==> src/rtl/pwm_servo_decoder.sv <==
// Servo PWM receiver: measures the high time of an incoming servo pulse and converts
// it back to the 0..MAX_ANGLE code, flagging malformed pulses and loss of signal.
module pwm_servo_decoder #(
  parameter int OFFSET_CLKS    = 30000,
  parameter int STEP_CLKS      = 500,
  parameter int MAX_ANGLE      = 180,
  parameter int MIN_PULSE_CLKS = 25000,
  parameter int MAX_PULSE_CLKS = 150000,
  parameter int LOST_CLKS      = 1250000
) (
  input  logic       clk,
  input  logic       rst_n,
  input  logic       pwm_in,
  output logic [7:0] angle,
  output logic       angle_valid,
  output logic       pulse_err,
  output logic       signal_lost
);

  localparam int WIDTH_W = 18;
  localparam int LOST_W  = 21;

  localparam logic [WIDTH_W-1:0] FIRST_THR =
    WIDTH_W'(OFFSET_CLKS - STEP_CLKS / 2 + STEP_CLKS);
  localparam logic [WIDTH_W-1:0] STEP_W    = WIDTH_W'(STEP_CLKS);
  localparam logic [WIDTH_W-1:0] MIN_W     = WIDTH_W'(MIN_PULSE_CLKS);
  localparam logic [WIDTH_W-1:0] MAX_W     = WIDTH_W'(MAX_PULSE_CLKS);
  localparam logic [LOST_W-1:0]  LOST_L    = LOST_W'(LOST_CLKS);
  localparam logic [7:0]         ANGLE_MAX = 8'(MAX_ANGLE);

  typedef enum logic [1:0] {ARM, LOW, HIGH} state_t;

  function automatic logic [7:0] sat_angle_inc(input logic [7:0] a);
    return (a >= ANGLE_MAX) ? ANGLE_MAX : a + 8'd1;
  endfunction

  function automatic logic [LOST_W-1:0] sat_lost_inc(input logic [LOST_W-1:0] c);
    return (c >= LOST_L) ? LOST_L : c + LOST_W'(1);
  endfunction

  logic               pwm_p0, pwm_p1, pwm_p2;
  logic               rise, fall;
  state_t             state, state_nxt;
  logic [WIDTH_W-1:0] width, width_inc, thr;
  logic [7:0]         acc;
  logic               start, count, decode_ok, reject;
  logic [LOST_W-1:0]  lost_cnt, lost_nxt;

  // Stage p0/p1: two-flop synchronizer; stage p2: history flop for edge detection
  always_ff @(posedge clk) begin
    pwm_p0 <= pwm_in;
    pwm_p1 <= pwm_p0;
    pwm_p2 <= pwm_p1;
  end

  assign rise      = pwm_p1 & ~pwm_p2;
  assign fall      = ~pwm_p1 & pwm_p2;
  assign width_inc = width + WIDTH_W'(1);

  always_ff @(posedge clk) begin
    if (!rst_n) state <= ARM;
    else        state <= state_nxt;
  end

  always_comb begin
    state_nxt = state;
    start     = 1'b0;
    count     = 1'b0;
    decode_ok = 1'b0;
    reject    = 1'b0;
    case (state)
      ARM: begin
        if (!pwm_p1) state_nxt = LOW;
      end
      LOW: begin
        if (rise) begin
          state_nxt = HIGH;
          start     = 1'b1;
        end
      end
      HIGH: begin
        if (fall) begin
          state_nxt = LOW;
          if (width < MIN_W) reject    = 1'b1;
          else               decode_ok = 1'b1;
        end else if (width_inc == MAX_W) begin
          // Over-long pulse: rearm only after the line has gone low again
          state_nxt = ARM;
          reject    = 1'b1;
          count     = 1'b1;
        end else begin
          count = 1'b1;
        end
      end
      default: state_nxt = ARM;
    endcase
  end

  // The rise cycle already holds one high sample, hence width starts at 1.
  // acc counts rounding thresholds crossed, giving round-to-nearest without a divider.
  always_ff @(posedge clk) begin
    if (!rst_n) begin
      width <= '0;
      acc   <= '0;
      thr   <= FIRST_THR;
    end else if (start) begin
      width <= WIDTH_W'(1);
      acc   <= '0;
      thr   <= FIRST_THR;
    end else if (count) begin
      width <= width_inc;
      if (width_inc == thr) begin
        acc <= sat_angle_inc(acc);
        thr <= thr + STEP_W;
      end
    end else if (state != HIGH) begin
      width <= '0;
      acc   <= '0;
      thr   <= FIRST_THR;
    end
  end

  assign lost_nxt = rise ? '0 : sat_lost_inc(lost_cnt);

  // Output stage: strobes, held angle and loss-of-signal level
  always_ff @(posedge clk) begin
    if (!rst_n) begin
      angle       <= '0;
      angle_valid <= 1'b0;
      pulse_err   <= 1'b0;
      signal_lost <= 1'b1;
      lost_cnt    <= '0;
    end else begin
      angle_valid <= decode_ok;
      pulse_err   <= reject;
      lost_cnt    <= lost_nxt;
      if (decode_ok) angle <= acc;
      if (decode_ok)
        signal_lost <= 1'b0;
      else if (lost_cnt != LOST_L && lost_nxt == LOST_L)
        signal_lost <= 1'b1;
    end
  end

endmodule

==> config.mk <==
export PLATFORM = asap7
export DESIGN_NAME = pwm_servo_decoder
export DESIGN_NICKNAME = d
export VERILOG_FILES = /design/src/rtl/pwm_servo_decoder.sv
export SDC_FILE = /design/constraint.sdc
export NUM_CORES = 1
export LEC_CHECK = 0
export BUFFER_PORTS_ARGS = -buffer_cell BUFx4_ASAP7_75t_R
export CORE_MARGIN = 2.5
export CORE_UTILIZATION = 63
export CORNER = WC
export CTS_CLUSTER_SIZE = 25
export DETAILED_ROUTE_END_ITERATION = 8
export GPL_TIMING_DRIVEN = 0
export PLACE_DENSITY = 0.93
export SETUP_SLACK_MARGIN = 15.0
export SLEW_MARGIN = 20
export SYNTH_ARGS = -nofsm -noshare
export SYNTH_HDL_FRONTEND = slang
export SYNTH_SLANG_ARGS = --single-unit
==> constraint.sdc <==
# times in ps, capacitances in fF
create_clock -name clk -period 790 [get_ports clk]
set_input_delay 118.5 -clock clk [delete_from_list [all_inputs] [get_ports clk]]
set_output_delay 118.5 -clock clk [all_outputs]
set_load 10 [all_outputs]
==> results of run 1 <==
## area by class of cell
class                           count  area (um^2)
Clock buffer                       12         1.41
Buffer                             40         3.25
Inverter                           51         2.23
Sequential cell                    80         23.3
Fill cell                         485         30.9
Multi-Input combinational cell    400         42.9
Clock inverter                      3        0.248
Tap cell                           76         2.22
Timing Repair Buffer               22         2.04
## stage by stage
stage	hold WS (ps)	total power, mW	instance area (um^2)	setup slack [ps]
finish	22.7	0.162	77.7	33.0
global route	9.18	0.166	77.7	20.2
CTS	17.8	0.162	76.9	23.1
detailed placement	63.3	0.107	75.2	35.5
global placement	63.1	0.107	75.2	43.4
floorplan	62.6	0.106	71.7	71.7
## worst max-delay path, cell delays in order (launching register included)
cell and delay [ps]:
DFFHQNx1 93, BUFx6f 38, OR5x1 74, BUFx3 41
OR3x1 49, BUFx6f 33, OR5x1 80, BUFx6f 38
XNOR2x1 33, OR5x1 80, OA31x2 54, BUFx6f 39
AO21x1 35, AO32x1 48, BUFx3 28
## path summary, 6_finish.rpt
| kind | start | end | slack (ps) | cells after the start |
|---|---|---|---|---|
| setup / recovery | width[0] | acc[6] | 33 | 14 |
| hold / removal | pwm_in | pwm_p0 | 23 | 1 |
| setup reg to reg | width[0] | acc[6] | 33 | 14 |
| hold reg to reg | pwm_p0 | pwm_p1 | 62 | 1 |
## power by group through the flow
stage / sequential (mW) / combinational [mW] / clock (mW)
final: 0.0953 / 0.00797 / 0.0592
after global routing: 0.0954 / 0.00829 / 0.0627
after CTS: 0.0953 / 0.00769 / 0.0595
after detailed placement: 0.0993 / 0.00764 / 0
after global placement: 0.0993 / 0.00756 / 0
after floorplan: 0.0992 / 0.00668 / 0
## cells in the mapped netlist, types with 2 or more instances
library cell	n	area [um^2]
AOI21x1	6	0.700
XNOR2x2	23	3.69
OR4x1	13	1.33
BUFx3	3	0.262
AOI22x1	2	0.292
OAI21x1	25	2.92
XOR2x2	23	3.69
BUFx6f	4	0.583
DFFHQNx1	80	23.3
AND3x1	35	3.06
AO22x1	4	0.525
AND5x1	7	0.816
OR5x1	7	0.816
AO31x2	5	1.17
AND2x2	34	2.97
OR3x1	36	3.15
NOR2x1	21	1.84
NAND3x1	3	0.481
AO21x1	33	2.89
OA21x2	28	2.86
NAND2x1	39	3.41
INVx1	51	2.23
OR2x2	20	1.75
OA211x2	15	1.75
BUFx2	33	2.41
AND4x1	8	0.816
NOR3x1	2	0.321
AO32x1	5	0.583
AOI211x1	2	0.350
## registers in the layout, summed over array words and instances (netlist names), 2 cells and up
name      flops
state         2
angle         8
width        18
lost_cnt     21
thr          17
acc           8
## cell families (layout without fill, tap and decap cells)
logic type / after synthesis / after routing
xor+xnor: 47 / 47
simple gates: 225 / 225
compound gates: 128 / 128
flops: 80 / 80
buf+inv: 91 / 128
## routing by layer
metal	share of wire, %	track usage [%]
M4	7.5	1.92
M2	39	13.3
M3	52	12.8
M7	0	0
M5	2.1	1.37
M6	0	0
==> impl_metrics.py, run 1 <==
metrics = {
    "synthesis": {
        "synth_compound_area_share_pct": 20.4,
        "synth_ff_type": "DFFHQNx1",
        "synth-xor-area-share_pct": 10.5,
        "synth_comb_area_leader": "simple AND/OR/NAND/NOR gates",
        "synth-warning-count": 1,
        "synthArstFlopShare_pct": 0,
        "synth_nets": 574,
        "syn_area_per_cell_um2": 0.126,
        "syn_area_um2": 71.7,
        "synth_seq_cells": 80,
        "seq_area_frac_synth_pct": 32.5,
        "yosysUniqueCellTypes": 33,
        "synth_cells": 571,
        "synthSimpleGateAreaFrac_pct": 28.9,
        "yosys.area_share.adder_pct": 0,
    },
    "route": {
        "m4WireLength_um": 95,
        "drc_errors": 0,
        "wire_per_inst_um": 1.84,
        "drt-pass1-iter-count": 4,
        "drt-vias-per-instance": 7.30,
        "drtIter0Drc": 133,
        "routed_wl_mm": 1.26,
        "dr_wl_m3_um": 649,
        "ant_nets": 0,
        "via_count": 4991,
        "wl_m2_um": 489,
    },
    "critical_path": {
        "worst_setup_path_start_kind": "flip-flop",
        "worstPathMaxFanout": 10,
        "crit_arrival_ps": 869,
        "crit_type": "flip-flop to flip-flop",
        "required_ps": 903,
        "worst_setup_path_end_kind": "flip-flop",
    },
    "floorplanning": {
        "start_util_pct": 66.1,
        "die_area_um2": 246,
        "pin_count": 14,
        "dieWidth_um": 15.7,
        "core_um2": 109,
        "row_count": 38,
        "die_h_um": 15.7,
    },
    "sta": {
        "worst_pin_slew_ps": 130,
        "fmax_mhz": 1320,
        "fin_crit_ps": 757,
        "skew_ps": 11.5,
        "slew_viol_final": 0,
        "hold_violations": 0,
        "rsz0062_at_grt": "no",
        "min_period_over_period_pct": 95.8,
        "relSlewSlack_pct": 59.2,
        "setup_viol": 0,
        "fin_setup_tns_ps": 0,
    },
    "clock_network": {
        "cts_hold_buffers": 0,
        "cts_setup_buffers": 0,
        "h-tree-depth": 3,
        "cts_tree": "done",
        "cts.sinks": 80,
        "cts_buffers": 9,
        "cts_root_buf": "BUFx2",
        "clock_latency_ps": 104,
        "clk_path_buf_depth": 2,
        "postCtsResizedCells": 0,
        "path_clk_slew_ps": 60,
    },
    "final_layout": {
        "area_growth_pct": 8.25,
        "final_cell_mix": "80 x DFFHQNx1, 51 x INVx1, 50 x BUFx2",
        "antenna_cells": 0,
        "final_util_pct": 71.5,
        "stdcell_count": 684,
        "mostFrequentLayoutCell": "DFFHQNx1",
        "drive_above_1_share_pct": 37.3,
        "fin_nets": 607,
    },
    "global_route": {
        "grt_pass1_wl_mm": 2.04,
        "grt_pass1_vias": 4532,
        "grt_usage_pct": 6.12,
        "grt_max_degree": 14,
        "grt_overflow": 0,
    },
    "pwr": {
        "p_comb_share_pct": 4.9,
        "total_leakage_power_nw": 1140,
        "p_per_area_nw_per_um2": 2090,
        "clkPwrFrac_pct": 36.4,
        "power_frac_seq_pct": 58.6,
        "cell_internal_pwr_uw": 124,
        "switching_share_pct": 23.2,
        "p_sw_uw": 37.7,
        "ir_drop_mv": 2.14,
    },
    "place": {
        "dp.cells": 659,
        "place.gp.congestion": 0.587,
        "hpwl_um": 955,
        "port_buffers": 12,
    },
    "worst_hold_path": {
        "worstHoldPathType": "input pin to flip-flop",
    },
    "run": {
        "max_cap_violations": 0,
    },
    "status": {
        "outcome": "complete, no violations",
    },
}
(Power assumes the default switching activity.)
==> run 2, diff against run 1 <==
CELL_PAD_IN_SITES_DETAIL_PLACEMENT = 1   (was default)
CELL_PAD_IN_SITES_GLOBAL_PLACEMENT = 2   (was default)
CORE_UTILIZATION = 42   (was 63)
PLACE_DENSITY = 0.92   (was 0.93)
==> run 2 against run 1 <==
Net effect: flip-flop and latch count is the same; clock power is 3% higher; register-to-register slack gained 9 ps; non-clock buffer count decreased by 6; global-route usage is 0.79 points lower; core utilization shrank 24 points; hold slack gained 13 ps; sequential power about the same; first-iteration DRC count increased by 0.75%; total power rose by 1.3%; maximum frequency grew 1.1%; combinational power barely moved; critical path type unchanged; largest power group unchanged; highest routed layer unchanged.
==> impl_metrics.py, run 2 (synthesis results as in run 1) <==
metrics = {
    "clock_network": {
        "cts_buffers": 9,
        "cts_tree": "done",
        "postCtsResizedCells": 0,
        "clock_latency_ps": 96,
        "cts.sinks": 80,
        "clk_path_buf_depth": 2,
        "h-tree-depth": 3,
        "path_clk_slew_ps": 38,
        "cts_root_buf": "BUFx4",
    },
    "sta": {
        "relSlewSlack_pct": 59.4,
        "timing.hold.ws_ps": 35.9,
        "worst_pin_slew_ps": 130,
        "setup_viol": 0,
        "slew_viol_final": 0,
        "skew_ps": 7.39,
        "fin_setup_tns_ps": 0,
        "setup_ws_ps": 41.5,
        "min_period_over_period_pct": 94.7,
        "fin_crit_ps": 748,
        "rsz0062_at_grt": "no",
        "hold_violations": 0,
        "fmax_mhz": 1340,
    },
    "critical_path": {
        "worstPathMaxFanout": 9,
        "path_cells": "BUFx6f, OR5x1, BUFx3, OR3x1, BUFx6f, OR5x1, BUFx6f, XOR2x2, AND5x1, AO31x2, AND2x2, AO32x1, BUFx3",
        "critPathSlowestCell": "DFFHQNx1",
        "required_ps": 868,
        "path_buf_inv": 5,
        "rrSetupSlack_ps": 42,
        "max_stage_delay_ps": 86,
        "crit_arrival_ps": 826,
        "worst_setup_path_end_kind": "flip-flop",
        "worst_setup_path_start_kind": "flip-flop",
        "crit_type": "flip-flop to flip-flop",
        "critPathTopFamily": "simple AND/OR/NAND/NOR gates",
        "worst_path_most_repeated_cell": "BUFx6f",
    },
    "route": {
        "drtIter0Drc": 134,
        "wire_per_inst_um": 2.01,
        "drt-pass1-iter-count": 3,
        "routed_wl_mm": 1.40,
        "drt-vias-per-instance": 7.10,
        "via_count": 4946,
        "drc_errors": 0,
        "ant_nets": 0,
    },
    "pwr": {
        "p_per_area_nw_per_um2": 2120,
        "total_leakage_power_nw": 1130,
        "cell_internal_pwr_uw": 125,
        "clkPwrFrac_pct": 37.2,
        "p_total_uw": 165,
        "power_frac_seq_pct": 58.0,
        "switching_share_pct": 23.3,
        "p_sw_uw": 38.3,
        "p_comb_share_pct": 4.8,
        "ir_drop_mv": 0.614,
    },
    "final_layout": {
        "area_growth_pct": 8.39,
        "stdcell_count": 697,
        "multiInputGateArea_um2": 42.9,
        "fin_nets": 601,
        "reg_top3": "lost_cnt: 21 flops, width: 18 flops, thr: 17 flops",
        "drive_above_1_share_pct": 36.8,
        "register_area_um2": 23.3,
        "final_cell_mix": "80 x DFFHQNx1, 51 x INVx1, 39 x NAND2x1",
        "largest_register_ffs": 21,
        "top_register": "lost_cnt",
        "antenna_cells": 0,
        "fin_area_um2": 77.8,
        "n_fill_cell": 1067,
        "final_util_pct": 47.1,
        "mostFrequentLayoutCell": "DFFHQNx1",
    },
    "global_route": {
        "grt_pass1_vias": 4752,
        "grt_pass1_wl_mm": 2.27,
        "grt_overflow": 0,
        "grt_max_degree": 14,
        "grt_usage_pct": 5.33,
    },
    "status": {
        "outcome": "complete, no violations",
    },
    "floorplanning": {
        "start_util_pct": 43.4,
        "row_count": 47,
        "die_h_um": 18.1,
        "pin_count": 14,
        "dieWidth_um": 18.1,
        "core_um2": 165,
        "die_area_um2": 327,
    },
    "place": {
        "dp.cells": 677,
        "hpwl_mm": 1.08,
        "port_buffers": 12,
        "dp_slack_ps": 34.5,
        "place.gp.congestion": 0.559,
        "dpl_cell_area_um2": 75.7,
    },
    "worst_hold_path": {
        "worstHoldPathType": "input pin to flip-flop",
    },
    "run": {
        "max_cap_violations": 0,
    },
}
-- run 2: power groups by stage --
| stage | clock network [mW] | registers [mW] | logic, mW |
|---|---|---|---|
| after floorplan | 0 | 0.0992 | 0.00668 |
| after global placement | 0 | 0.0993 | 0.00772 |
| after detailed placement | 0 | 0.0994 | 0.00785 |
| after CTS | 0.0623 | 0.0954 | 0.00788 |
| after global routing | 0.0652 | 0.0954 | 0.00836 |
| final | 0.0612 | 0.0954 | 0.00795 |
-- run 2: repair_timing --
item / 4_1_cts / 5_1_grt
setup endpoints to repair: 0 / 2
setup buffers: 0 / 4
hold buffers: 0 / 0
-- run 2: final cells by class --
cell class	count	area share [%]
Multi-Input combinational cell	400	55.2
Sequential cell	80	30.0
Buffer	40	4.18
Tap cell	94	3.52
Inverter	51	2.87
Timing Repair Buffer	16	1.97
Clock buffer	13	1.89
Clock inverter	3	0.356
-- run 2: final timing paths --
kind	from	depth (start not counted)	endpoint
max	width[0]	13	acc[6]
min	pwm_in	1	pwm_p0
max reg2reg	width[0]	13	acc[6]
min reg2reg	pwm_p0	1	pwm_p1
-- run 2: routing by layer --
layer / GRT usage (%) / part of all wire [%] / wire length [um]
M2: 11.8 / 43 / 596
M3: 11.4 / 52 / 728
M4: 1.34 / 4.2 / 59
M5: 1.08 / 1.4 / 19
M6: 0 / 0 / 0
M7: 0 / 0 / 0
==> run 3, diff against run 2 <==
RECOVER_POWER = 25   (was default)
SLEW_MARGIN = default   (was 20)
==> run 3 against run 2 <==
Net effect: combinational power barely moved; die area stayed put; clock power is essentially flat; core utilization fell by 0.20 points; register-to-register slack worse by 8 ps; clock skew shrank 0.099 ps; final cell count stayed put; final area decreased by 0.43%; critical path depth is the same; maximum frequency decreased by 1.1%; wire length rose by 0.21%.
==> impl_metrics.py, run 3 (synthesis results as in run 1) <==
metrics = {
    "status": {
        "outcome": "complete, no violations",
    },
    "worst_hold_path": {
        "min_from": "pwm_in",
        "hold_depth": 1,
        "worstHoldPathType": "input pin to flip-flop",
        "min_delay_worst_endpoint": "pwm_p0",
    },
    "critical_path": {
        "crit_type": "flip-flop to flip-flop",
        "worst_setup_path_end_kind": "flip-flop",
        "worstPathMaxFanout": 9,
        "timing.rr.start": "width[0]",
        "rrSetupSlack_ps": 33,
        "reg2reg_to": "acc[6]",
        "crit_arrival_ps": 834,
        "worst_setup_path_start_kind": "flip-flop",
        "reg2reg_depth": 13,
        "required_ps": 868,
    },
    "final_layout": {
        "mostFrequentLayoutCell": "DFFHQNx1",
        "n_fill_cell": 1068,
        "drive_above_1_share_pct": 36.8,
        "final_cell_mix": "80 x DFFHQNx1, 51 x INVx1, 50 x BUFx2",
        "fin_nets": 601,
        "area_growth_pct": 7.93,
        "top_register": "lost_cnt",
        "reg_top3": "lost_cnt: 21 flops, width: 18 flops, thr: 17 flops",
        "largest_register_ffs": 21,
        "antenna_cells": 0,
    },
    "sta": {
        "setup_ws_ps": 33.2,
        "rsz0062_at_grt": "no",
        "fmax_mhz": 1320,
        "worst_pin_slew_ps": 130,
        "fin_crit_ps": 757,
        "min_period_over_period_pct": 95.8,
        "relSlewSlack_pct": 59.4,
        "hold_violations": 0,
        "setup_viol": 0,
        "slew_viol_final": 0,
        "skew_ps": 7.29,
        "fin_setup_tns_ps": 0,
    },
    "clock_network": {
        "cts_tree": "done",
        "cts_setup_buffers": 0,
        "cts_buffers": 9,
        "postCtsResizedCells": 0,
        "path_clk_slew_ps": 38,
        "clock_latency_ps": 96,
        "cts.sinks": 80,
        "h-tree-depth": 3,
        "cts_hold_buffers": 0,
        "cts_root_buf": "BUFx4",
        "clk_path_buf_depth": 2,
    },
    "global_route": {
        "grt_pass1_vias": 4752,
        "grt_usage_pct": 5.33,
        "grt_pass1_wl_mm": 2.27,
        "grt_max_degree": 14,
        "grt_overflow": 0,
    },
    "floorplanning": {
        "dieWidth_um": 18.1,
        "core_um2": 165,
        "pin_count": 14,
        "start_util_pct": 43.4,
        "row_count": 47,
        "die_area_um2": 327,
        "die_h_um": 18.1,
    },
    "pwr": {
        "ir_drop_mv": 0.613,
        "total_leakage_power_nw": 1110,
        "p_sw_uw": 38.3,
        "power_frac_seq_pct": 58.0,
        "switching_share_pct": 23.3,
        "cell_internal_pwr_uw": 125,
        "p_per_area_nw_per_um2": 2120,
        "clkPwrFrac_pct": 37.2,
        "p_comb_share_pct": 4.8,
    },
    "route": {
        "drt-pass1-iter-count": 3,
        "wire_per_inst_um": 2.02,
        "ant_nets": 0,
        "drc_errors": 0,
        "drt-vias-per-instance": 7.08,
        "dr_wl_m3_um": 732,
        "drtIter0Drc": 134,
        "routed_wl_mm": 1.41,
        "m4WireLength_um": 55,
        "wl_m2_um": 598,
        "via_count": 4935,
    },
    "run": {
        "max_cap_violations": 0,
    },
    "place": {
        "port_buffers": 12,
        "place.gp.congestion": 0.559,
        "dp_slack_ps": 34.5,
        "hpwl_mm": 1.08,
    },
}
## run 3: cell count changes in the layout (fill, tap and decap cells not counted)
cell,previous run,this run
BUFx2,38,50
BUFx3,4,3
BUFx4,21,10
## run 3: layer usage
| metal | vias up | GRT usage, % | part of all wire (%) |
|---|---|---|---|
| M1 | 2007 | - | - |
| M2 | 2784 | 11.8 | 43 |
| M3 | 118 | 11.4 | 52 |
| M4 | 26 | 1.34 | 3.9 |
| M5 | 0 | 1.08 | 1.4 |
| M6 | 0 | 0 | 0 |
| M7 | - | 0 | 0 |
## run 3: final cells by class
cell class	count	area, um^2	share of cell area [%]
Buffer	40	3.24	4.18
Clock buffer	13	1.47	1.90
Clock inverter	3	0.277	0.358
Inverter	51	2.23	2.88
Multi-Input combinational cell	400	42.9	55.5
Sequential cell	80	23.3	30.1
Tap cell	94	2.74	3.54
Timing Repair Buffer	16	1.21	1.56
## run 3: worst max-delay path, stage by stage, from the launching register on
cell and delay (ps):
DFFHQNx1 86, BUFx6f 38, OR5x1 73, BUFx2 46
OR3x1 51, BUFx6f 34, OR5x1 78, BUFx6f 37
XOR2x2 53, AND5x1 68, AO31x2 60, AND2x2 45
AO32x1 41, BUFx3 26
## run 3: worst max-delay path by stage
| stage | from | end | slack [ps] | cells after the start |
|---|---|---|---|---|
| after floorplan | width[0] | acc[6] | 72 | 13 |
| after global placement | width[0] | acc[3] | 39 | 13 |
| after detailed placement | width[0] | acc[6] | 34 | 13 |
| after CTS | width[0] | acc[6] | 30 | 13 |
| after global routing | width[0] | acc[6] | 16 | 13 |
| final | width[0] | acc[6] | 33 | 13 |
## run 3: stage by stage
| step | instances | hold WS [ps] | power [mW] | area [um^2] | util [%] |
|---|---|---|---|---|---|
| final | 697 | 35.9 | 0.165 | 77.4 | 46.9 |
| after global routing | 697 | 26.0 | 0.169 | 77.4 | 46.9 |
| after CTS | 693 | 31.4 | 0.166 | 77.5 | 46.9 |
| after detailed placement | 677 | 63.4 | 0.107 | 75.7 | 45.8 |
| after global placement | 677 | 64.4 | 0.107 | 75.7 | 45.8 |
| after floorplan | 571 | 62.6 | 0.106 | 71.7 | - |
## run 3: power by group through the flow
stage          logic [mW]  clock network (mW)  registers (mW)
2_1_floorplan     0.00668                   0          0.0992
3_3_place_gp      0.00772                   0          0.0993
3_5_place_dp      0.00785                   0          0.0994
4_1_cts           0.00788              0.0623          0.0954
5_1_grt           0.00834              0.0652          0.0954
6_report          0.00793              0.0612          0.0954
